### config.mk
export PLATFORM = ihp-sg13g2
export DESIGN_NAME = fetch_unit
export DESIGN_NICKNAME = d
export VERILOG_FILES = /design/src/rtl/fetch_unit.sv
export SDC_FILE = /design/constraint.sdc
export NUM_CORES = 1
export LEC_CHECK = 0
export BUFFER_PORTS_ARGS = -buffer_cell sg13g2_buf_2
export CORE_AREA = 20 20 277 280
export CTS_CLUSTER_DIAMETER = 50
export DETAILED_ROUTE_END_ITERATION = 12
export DIE_AREA = 0 0 297 300
export HOLD_SLACK_MARGIN = 0.03
export PLACE_DENSITY = 0.76
export RECOVER_POWER = 50
export SLEW_MARGIN = 20
export SYNTH_ARGS = -nofsm -noshare
export SYNTH_HDL_FRONTEND = slang
export SYNTH_SLANG_ARGS = --single-unit
### constraint.sdc
create_clock -name clk -period 2.3 [get_ports clk]
set_clock_uncertainty 0.15 [all_clocks]
set_input_delay 0.46 -clock clk [delete_from_list [all_inputs] [get_ports clk]]
set_output_delay 0.46 -clock clk [all_outputs]
set_load 0.05 [all_outputs]
### src/rtl/fetch_unit.sv
// fetch_unit: instruction prefetcher with a circular queue of {pc, word} entries.
// It keeps at most one instruction-memory read outstanding, and it issues a read
// only when the queue has a slot reserved for the returning word.
// Ports:
//   clk, reset                     clock and synchronous active-high reset
//   redirect_valid, redirect_pc    flush the queue and restart fetch (bits [1:0] ignored)
//   mem_req, mem_addr              read request; address held until the ack cycle
//   mem_ack, mem_rdata             read completion and returned word
//   inst_valid, inst, inst_pc      queue head presented to the consumer
//   inst_ready                     consumer pops the head when inst_valid is set
module fetch_unit #(
    parameter int unsigned DEPTH    = 4,
    parameter logic [31:0] RESET_PC = 32'h0000_0000
) (
    input  logic        clk,
    input  logic        reset,
    input  logic        redirect_valid,
    input  logic [31:0] redirect_pc,
    output logic        mem_req,
    output logic [31:0] mem_addr,
    input  logic        mem_ack,
    input  logic [31:0] mem_rdata,
    output logic        inst_valid,
    output logic [31:0] inst,
    output logic [31:0] inst_pc,
    input  logic        inst_ready
);

    localparam int unsigned PW = (DEPTH > 1) ? $clog2(DEPTH) : 1;
    localparam int unsigned CW = $clog2(DEPTH + 1);

    typedef enum logic [1:0] {
        S_IDLE    = 2'd0,
        S_WAIT    = 2'd1,
        S_DISCARD = 2'd2
    } state_t;

    state_t        state;
    state_t        state_next;
    logic [31:0]   fetch_pc;
    logic [31:0]   fetch_pc_next;
    logic [31:0]   req_addr;
    logic [31:0]   req_addr_next;
    logic [CW-1:0] count;
    logic [PW-1:0] head;
    logic [PW-1:0] tail;
    logic [31:0]   q_pc   [DEPTH];
    logic [31:0]   q_word [DEPTH];

    logic          push;
    logic          pop;
    logic [CW:0]   count_after;
    logic [31:0]   redirect_word;

    assign redirect_word = redirect_pc & ~32'd3;
    // Occupancy after this cycle's push, used to decide whether another request fits.
    assign count_after   = (CW + 1)'(count) + (CW + 1)'(1) - (CW + 1)'(pop);

    assign mem_req    = (state != S_IDLE);
    assign mem_addr   = req_addr;
    assign inst_valid = (count != '0);
    assign inst       = q_word[head];
    assign inst_pc    = q_pc[head];

    // Next-state, request address and queue push/pop decisions.
    always_comb begin
        state_next    = state;
        fetch_pc_next = fetch_pc;
        req_addr_next = req_addr;
        push          = 1'b0;
        // Redirect flushes the queue, so a same-cycle pop is not a real pop.
        pop           = inst_valid & inst_ready & ~redirect_valid;

        case (state)
            S_IDLE: begin
                if (redirect_valid) begin
                    fetch_pc_next = redirect_word;
                end else if (count < CW'(DEPTH)) begin
                    state_next    = S_WAIT;
                    req_addr_next = fetch_pc;
                end
            end
            S_WAIT: begin
                if (redirect_valid) begin
                    fetch_pc_next = redirect_word;
                    // An ack in the redirect cycle retires the request; otherwise drain it.
                    state_next    = mem_ack ? S_IDLE : S_DISCARD;
                end else if (mem_ack) begin
                    push          = 1'b1;
                    fetch_pc_next = req_addr + 32'd4;
                    if (count_after < (CW + 1)'(DEPTH)) begin
                        req_addr_next = req_addr + 32'd4;
                    end else begin
                        state_next = S_IDLE;
                    end
                end
            end
            S_DISCARD: begin
                if (redirect_valid) begin
                    fetch_pc_next = redirect_word;
                end
                if (mem_ack) begin
                    state_next = S_IDLE;
                end
            end
            default: begin
                state_next = S_IDLE;
            end
        endcase
    end

    // Control state, addresses and queue pointers.
    always_ff @(posedge clk) begin
        if (reset) begin
            state    <= S_IDLE;
            fetch_pc <= RESET_PC;
            req_addr <= RESET_PC;
            count    <= '0;
            head     <= '0;
            tail     <= '0;
        end else begin
            state    <= state_next;
            fetch_pc <= fetch_pc_next;
            req_addr <= req_addr_next;
            if (redirect_valid) begin
                count <= '0;
                head  <= tail;
            end else begin
                if (push) begin
                    tail <= tail + PW'(1);
                end
                if (pop) begin
                    head <= head + PW'(1);
                end
                count <= count + CW'(push) - CW'(pop);
            end
        end
    end

    // Queue storage; contents are meaningful only below count.
    always_ff @(posedge clk) begin
        if (!reset && push) begin
            q_pc[tail]   <= req_addr;
            q_word[tail] <= mem_rdata;
        end
    end

endmodule

==> impl_metrics.json, run 1 <==
{
  "cts_buffers": 64,
  "ys_seq_area_frac": 0.553,
  "grt_setup_unrepaired": "false",
  "ctsResizeCount": 0,
  "whs_ns": 0.144,
  "grt_use_total": 0.0826,
  "outcome": "complete, no violations",
  "gp_congestion": 0.516,
  "fmax_mhz": 465,
  "worstSetupPathType": "register to primary output",
  "via_per_inst": 5.90,
  "drt_first_iter_violations": 600,
  "slew_headroom": 0.819,
  "wl_per_cell_um": 30.4,
  "rr_startpoint": "state[0]",
  "ctsHoldBuffers": 0,
  "clkLatencyLatePin_ns": 0.35,
  "nets": 1903,
  "antenna_cells": 0,
  "grt_first_pass_wirelength_mm": 86.1,
  "start_kind": "register",
  "finalCritPeriodShare": 0.935,
  "dieArea_sq_um": 89100,
  "dp_hpwl_mm": 43.2,
  "clk_pin_slew_ns": 0.03,
  "wl_mm": 56.9,
  "antenna_found_initial": 0,
  "core_area_sq_um": 66000,
  "die_x_um": 297,
  "layout.cells.non_filler": 1871,
  "worst_path_largest_cell_delay_ns": 0.34,
  "final_layout_size_suffix_gt1_frac": 0.134,
  "min-delay-start": "fetch_pc[8]",
  "buffer_ports.inserted": 164,
  "worstMarginPinSlew_ns": 0.455,
  "clockRootBuffer": "buf_8",
  "n_tap_cell": 0,
  "peakVddDrop_v": 0.0102,
  "cts.sinks": 331,
  "syn_area_sq_um": 29300,
  "hold_path_class": "register to register",
  "grt_max_degree": 9,
  "crit_required_ns": 1.69,
  "worstPathMaxFanout": 8,
  "die_h_um": 300,
  "cpMaxStageDelayCell": "mux4_1",
  "drv.max_cap_violation_count": 0,
  "cellPowerDensity_nw_per_um2": 446,
  "power.leakage_nw": 2110,
  "timing.final.hold_violations": 0,
  "ys_types": 38,
  "dr.pass1.iters": 5,
  "ys_ff_latch": 331,
  "cts_setup_buffers": 0,
  "worstPathCellList": "buf_8, buf_1, mux4_1, buf_2",
  "area.growth.synth_to_final_pct": 23.7,
  "critical_path_arrival_ns": 1.54,
  "dp.cells": 1768,
  "worst-path-buf-inv": 3,
  "postSynthAreaPerCell_sq_um": 23.7,
  "ant_nets": 0,
  "io_pins": 167,
  "netlist_instances": 1237,
  "fin_crit_ns": 2.15,
  "num-fill-cells": 3381,
  "grt_pass1_vias": 11900,
  "grt-ovfl-total": 0,
  "drv_slew": 0,
  "path_delay_family": "buffers and inverters",
  "rows": 68,
  "cts_buffer_depth": 3,
  "drv_fanout": 0,
  "cts_tree": "built",
  "end_kind": "primary output",
  "fin_setup_tns_ns": 0,
  "setup_viol": 0,
  "initial_utilization": 0.444,
  "ctsHtreeMaxLevel": 3,
  "synth_ff_type": "dfrbpq_1",
  "yosys_warnings": 1,
  "drc": 0,
  "vias": 11000
}
## area by class of cell
class                   instances  area [sq um]  share of cell area
inverters                      14          76.2             0.00210
tie cells                     331          2400              0.0662
repair buffers                326          2690              0.0741
clock inverters                23           171             0.00470
clock buffers                  80          3240              0.0892
flip-flops and latches        331         16200               0.447
multi-input cells             766         11500               0.316
## tightest hold or removal path, delay by kind of cell (launching register included)
kind / cells / cell delay, ns
compound gates: 1 / 0.04
flops: 1 / 0.18
simple gates: 1 / 0.04
## report_power, final
part | switching [W] | internal (W)
sequential | 0.000114 | 0.00819
combinational | 0.000819 | 0.000533
clock | 0.00202 | 0.00451
## cells in the final DEF (no fill, tap or decap), types with 59 or more instances in the layout
cell type / instances
a21oi_1: 60
buf_1: 176
buf_16: 62
buf_2: 144
dfrbpq_1: 331
mux2_1: 261
mux4_1: 64
nand2_1: 59
o21ai_1: 63
tiehi: 331
## sequential cells by signal, indices dropped and copies added, names as in the netlist, named ones only
register,cells
q_pc,128
count,3
fetch_pc,32
q_word,128
head,2
mem_addr,32
state,2
tail,2
## metal layers
layer	vias to the layer above	global-route usage	wire length, um
Metal1	5717	-	-
Metal2	5069	0.199	29300
Metal3	243	0.136	25900
Metal4	4	0.00179	1660
Metal5	-	0	15
## cell families after synthesis
| group | count (synthesis) | synth area share |
|---|---|---|
| other cells | 1 | 0.000248 |
| buf+inv | 139 | 0.0543 |
| flops | 331 | 0.553 |
| compound gates | 162 | 0.0541 |
| xor+xnor | 31 | 0.0154 |
| simple gates | 246 | 0.0766 |
| mux | 327 | 0.246 |
## cell usage after synthesis (all sizes together), types with 14 or more instances
library cell	n	area, sq um
a22oi	19	206
a21o	15	191
mux4	64	2440
buf	125	1520
nor3	16	167
and2	23	209
xnor2	18	261
mux2	263	4780
inv	14	76.2
dfrbpq	331	16200
nand4	20	218
nor2	33	250
a21oi	60	544
o21ai	63	572
nand2	59	428
nand3	39	354
## path summary, 6_finish.rpt
path / end / slack, ns / cells after the start
setup / recovery: inst_pc[27] / 0.15 / 4
hold reg to reg: fetch_pc[8] / 0.14 / 2
hold / removal: fetch_pc[8] / 0.14 / 2
setup reg to reg: q_word[0][2] / 0.29 / 7
## per-stage QoR
| step | util | total power (W) | cell area, sq um | setup WS (ns) |
|---|---|---|---|---|
| finish | 0.549 | 0.0162 | 36300 | 0.149 |
| global route | 0.549 | 0.0166 | 36300 | 0.0233 |
| CTS | 0.551 | 0.0162 | 36400 | 0.104 |
| detailed placement | 0.500 | 0.00972 | 33000 | 0.0706 |
| global placement | 0.500 | 0.00969 | 33000 | 0.122 |
| floorplan | - | 0.00933 | 31700 | 0.493 |
Power figures use the tool's default switching activity.
==> inputs of run 2 (changes only) <==
--- a/config.mk
+++ b/config.mk
@@ -6,10 +6,10 @@
 export NUM_CORES = 1
 export LEC_CHECK = 0
 export BUFFER_PORTS_ARGS = -buffer_cell sg13g2_buf_2
-export CORE_AREA = 20 20 277 280
+export CORE_AREA = 24 24 281 284
 export CTS_CLUSTER_DIAMETER = 50
 export DETAILED_ROUTE_END_ITERATION = 12
-export DIE_AREA = 0 0 297 300
+export DIE_AREA = 0 0 305 308
 export HOLD_SLACK_MARGIN = 0.03
 export PLACE_DENSITY = 0.76
 export RECOVER_POWER = 50
==> run 2 against run 1 <==
Net effect:
- sequential share of layout area about the same
- register-to-register slack about the same
- wire length down 0.31%
- utilization about the same
- global-route usage down 0.40 points
- flip-flop and latch count unchanged
- clock power about the same
- sequential power about the same
==> impl_metrics.json, run 2 (synthesized netlist as in run 1, its figures left out) <==
{
  "outcome": "complete, no violations",
  "clk_pin_slew_ns": 0.03,
  "p_comb_frac": 0.083,
  "fmax_mhz": 482,
  "fin_setup_tns_ns": 0,
  "grt_use_total": 0.0786,
  "hold_path_class": "register to register",
  "grt_max_degree": 9,
  "area.growth.synth_to_final_pct": 23.8,
  "whs_ns": 0.135,
  "cellPowerDensity_nw_per_um2": 446,
  "antenna_found_initial": 0,
  "wl_metal2_mm": 30.0,
  "antenna_cells": 0,
  "power.leakage_nw": 2100,
  "wl_metal3_mm": 25.6,
  "drv_slew": 0,
  "grt_first_pass_wirelength_mm": 86.4,
  "clockRootBuffer": "buf_8",
  "seqPwrFrac": 0.513,
  "wl_per_cell_um": 30.3,
  "crit_required_ns": 1.69,
  "cts.sinks": 331,
  "drv.max_cap_violation_count": 0,
  "cts_buffer_depth": 3,
  "fin_util": 0.550,
  "die_h_um": 308,
  "slew_headroom": 0.854,
  "drv_fanout": 0,
  "dr.pass1.iters": 4,
  "initial_utilization": 0.444,
  "worstMarginPinSlew_ns": 0.366,
  "buffer_ports.inserted": 164,
  "nets": 1907,
  "die_x_um": 305,
  "ant_nets": 0,
  "peakVddDrop_v": 0.00630,
  "timing.final.hold_violations": 0,
  "cts_tree": "built",
  "pre_cts_slack_ns": 0.214,
  "worstPathMaxFanout": 8,
  "n_tap_cell": 0,
  "setup_viol": 0,
  "top_regs": "q_pc (128), q_word (128)",
  "drc": 0,
  "clkLatencyLatePin_ns": 0.34,
  "final_common_cell": "tiehi",
  "finalCritPeriodShare": 0.901,
  "ctsHoldBuffers": 0,
  "switching_share": 0.180,
  "internal_power_w": 0.0133,
  "num-fill-cells": 3390,
  "grt-ovfl-total": 0,
  "ctsHtreeMaxLevel": 3,
  "final_area_sq_um": 36300,
  "core_area_sq_um": 66000,
  "place_area_sq_um": 33000,
  "setup_ws_ns": 0.227,
  "final_cell_mix": "331 x tiehi, 330 x dfrbpq_1, 261 x mux2_1, 178 x buf_1, 146 x buf_2",
  "dp_hpwl_mm": 43.5,
  "dieArea_sq_um": 93900,
  "drt_first_iter_violations": 434,
  "routed-wl-metal4_mm": 1.16,
  "critical_path_arrival_ns": 1.46,
  "fin_crit_ns": 2.07,
  "grt_pass1_vias": 11800,
  "grt_setup_unrepaired": "false",
  "worstSetupPathType": "register to primary output",
  "via_per_inst": 5.87,
  "rows": 68,
  "io_pins": 167,
  "power_frac_clock": 0.404,
  "end_kind": "primary output",
  "gp_congestion": 0.524,
  "start_kind": "register",
  "p_sw_w": 0.00292,
  "wl_mm": 56.7,
  "final_layout_size_suffix_gt1_frac": 0.132,
  "vias": 11000,
  "cts_buffers": 65
}
==> run 2: cell count changes in the layout (fill, tap and decap cells not counted), sizes merged <==
cell | before | now
buf | 406 | 408
inv | 37 | 33
==> run 2: metrics by stage <==
stage                     cells  total power (W)
after CTS                  1869           0.0163
final                      1869           0.0162
after global routing       1869           0.0166
after detailed placement   1771          0.00973
after floorplan            1567          0.00933
after global placement     1771          0.00970
==> run 2: critical path: stages (launching register included) <==
cell      delay [ns]
dfrbpq_2        0.30
buf_2           0.22
buf_2           0.20
mux4_1          0.25
buf_2           0.14
==> run 2: worst paths after layout <==
check,start,endpoint,slack [ns],cells after the start
worst max-delay path,register,inst[16],0.23,4
worst min-delay path,fetch_pc[19],fetch_pc[19],0.13,2
worst max register to register,mem_addr[2],fetch_pc[20],0.30,7
worst min register to register,fetch_pc[19],fetch_pc[19],0.13,2
==> run 2: layout make-up <==
class | instances | area, sq um | area share
flip-flops and latches | 331 | 16200 | 0.447
tie cells | 331 | 2400 | 0.0662
multi-input cells | 766 | 11500 | 0.316
inverters | 14 | 76.2 | 0.00210
clock buffers | 79 | 3280 | 0.0903
clock inverters | 19 | 138 | 0.00380
repair buffers | 329 | 2720 | 0.0748
==> run 2: per-layer routing <==
metal	up-vias	part of all wire	global-route usage
Metal1	5724	-	-
Metal2	5049	0.53	0.191
Metal3	195	0.45	0.129
Metal4	0	0.020	0.00119
Metal5	-	0	0
==> run 2: power by group through the flow <==
stage | clock network (W) | registers [W] | logic [W]
floorplan | 0 | 0.00836 | 0.000968
global placement | 0 | 0.00836 | 0.00134
detailed placement | 0 | 0.00837 | 0.00136
CTS | 0.00660 | 0.00831 | 0.00137
global route | 0.00684 | 0.00833 | 0.00145
finish | 0.00654 | 0.00831 | 0.00135
==> run 2: timing repair <==
item                                    4_1_cts  5_1_grt
resized for setup                             1        0
setup buffers                                 0        0
endpoints found under the setup margin        1        0
==> inputs of run 3 (changes only) <==
--- a/config.mk
+++ b/config.mk
@@ -6,10 +6,10 @@
 export NUM_CORES = 1
 export LEC_CHECK = 0
 export BUFFER_PORTS_ARGS = -buffer_cell sg13g2_buf_2
-export CORE_AREA = 24 24 281 284
+export CORE_AREA = 24 24 295 271
 export CTS_CLUSTER_DIAMETER = 50
 export DETAILED_ROUTE_END_ITERATION = 12
-export DIE_AREA = 0 0 305 308
+export DIE_AREA = 0 0 319 295
 export HOLD_SLACK_MARGIN = 0.03
 export PLACE_DENSITY = 0.76
 export RECOVER_POWER = 50
==> run 3 against run 2 <==
Net effect:
- wire length up 0.72%
- maximum frequency down 3.3%
- first-iteration DRC count up 18%
- sequential power about the same
- flip-flop and latch count unchanged
- non-clock buffer count down 4
- critical endpoint is now inst[27]
- largest cell class unchanged
- largest power group unchanged
- highest routed layer is now Metal5
==> impl_metrics.json, run 3 (synthesized netlist as in run 1, its figures left out) <==
{
  "fin_crit_ns": 2.14,
  "hold_path_class": "register to register",
  "worst_path_largest_cell_delay_ns": 0.29,
  "clkLatencyLatePin_ns": 0.34,
  "drv.max_cap_violation_count": 0,
  "drt_first_iter_violations": 513,
  "wl_metal3_mm": 25.8,
  "power.leakage_nw": 2080,
  "antenna_found_initial": 0,
  "layout.area.seq_sq_um": 16200,
  "worstSetupPathType": "register to primary output",
  "dp_hpwl_mm": 43.7,
  "cellPowerDensity_nw_per_um2": 439,
  "peakVddDrop_v": 0.00653,
  "cts_buffers": 60,
  "finalCritPeriodShare": 0.932,
  "io_pins": 167,
  "cts.sinks": 331,
  "wl_metal2_mm": 30.0,
  "wl_mm": 57.1,
  "critical_path_arrival_ns": 1.53,
  "slew_headroom": 0.830,
  "worstPathMaxFanout": 7,
  "final_cell_mix": "331 x tiehi, 330 x dfrbpq_1, 261 x mux2_1, 176 x buf_1, 144 x buf_2",
  "dp.cells": 1767,
  "grt_first_pass_wirelength_mm": 87.0,
  "grt_use_total": 0.0788,
  "grt_pass1_vias": 11900,
  "n_tap_cell": 0,
  "setup_viol": 0,
  "crit_top_cell": "buf_2",
  "drv_slew": 0,
  "routed-wl-metal4_mm": 1.29,
  "cts_buffer_depth": 3,
  "drv_fanout": 0,
  "layout.cells.non_filler": 1862,
  "timing.final.hold_violations": 0,
  "end_kind": "primary output",
  "outcome": "complete, no violations",
  "top_regs": "q_pc (128), q_word (128)",
  "final_common_cell": "tiehi",
  "power.total_w": 0.0158,
  "initial_utilization": 0.448,
  "rows": 64,
  "num-fill-cells": 3378,
  "via_per_inst": 5.84,
  "nets": 1898,
  "clk_pin_slew_ns": 0.03,
  "crit_required_ns": 1.69,
  "fmax_mhz": 467,
  "fin_setup_tns_ns": 0,
  "clockRootBuffer": "buf_8",
  "cts_tree": "built",
  "antenna_cells": 0,
  "grt_max_degree": 9,
  "drc": 0,
  "dr.pass1.iters": 5,
  "multi_input_area_sq_um": 11500,
  "ctsHtreeMaxLevel": 3,
  "dieArea_sq_um": 94100,
  "fin_util": 0.550,
  "area.growth.synth_to_final_pct": 23.0,
  "final_layout_size_suffix_gt1_frac": 0.131,
  "gp_congestion": 0.520,
  "grt-ovfl-total": 0,
  "grt_setup_unrepaired": "false",
  "die_x_um": 319,
  "ant_nets": 0,
  "worstPathCellList": "buf_1, buf_2, mux4_1, buf_2",
  "wl_per_cell_um": 30.7,
  "buffer_ports.inserted": 164,
  "core_area_sq_um": 65500,
  "start_kind": "register",
  "vias": 10900,
  "worstMarginPinSlew_ns": 0.426,
  "cpMaxStageDelayCell": "dfrbpq_2",
  "ctsHoldBuffers": 0,
  "die_h_um": 295
}
run 3: cell count changes in the layout (fill, tap and decap cells not counted):
cell	previous run	this run
buf_1	178	176
inv_2	4	10
inv_4	5	4
buf_2	146	144
buf_4	2	1
buf_16	65	60
inv_1	24	22
run 3: power breakdown:
| group | internal, W | total, W | switching (W) |
|---|---|---|---|
| Combinational | 0.000534 | 0.00136 | 0.000823 |
| Clock | 0.00422 | 0.00616 | 0.00193 |
| Sequential | 0.00819 | 0.00831 | 0.000116 |
| Total | 0.0129 | 0.0158 | 0.00287 |
run 3: stage by stage:
| step | worst slack (ns) | area [sq um] | hold WS, ns |
|---|---|---|---|
| 6_report | 0.157 | 36000 | 0.139 |
| 5_1_grt | 0.0328 | 36000 | 0.136 |
| 4_1_cts | 0.113 | 36200 | 0.134 |
| 3_5_place_dp | 0.174 | 33000 | 0.129 |
| 3_3_place_gp | 0.205 | 33000 | 0.125 |
| 2_1_floorplan | 0.493 | 31700 | 0.111 |
run 3: routing by layer:
metal   vias up  track usage  part of all wire
Metal2     4982        0.190              0.53
Metal4        4      0.00178             0.023
Metal1     5704            -                 -
Metal5        -            0           0.00030
Metal3      190        0.129              0.45
run 3: cell type report:
| cell class | instances | area share |
|---|---|---|
| clock inverters | 22 | 0.00443 |
| inverters | 14 | 0.00211 |
| multi-input cells | 766 | 0.318 |
| repair buffers | 325 | 0.0747 |
| flip-flops and latches | 331 | 0.450 |
| clock buffers | 73 | 0.0840 |
| tie cells | 331 | 0.0666 |
run 3: worst max-delay path, delay by kind of cell, from the launching register on:
kind | cells | cell delay (ns)
buf+inv | 3 | 0.61
flops | 1 | 0.29
mux | 1 | 0.29
run 3: worst paths after layout:
check	start	end	slack (ns)	depth (start not counted)
min	fetch_pc[19]	fetch_pc[19]	0.14	2
min reg2reg	fetch_pc[19]	fetch_pc[19]	0.14	2
max reg2reg	state[1]	q_pc[1][11]	0.24	7
max	register	inst[27]	0.16	4
run 3: timing repair:
item | in CTS | in global routing
setup buffers | 0 | 0
hold endpoints to repair | 0 | 0
endpoints found under the setup margin | 2 | 0
resized for setup | 1 | 0
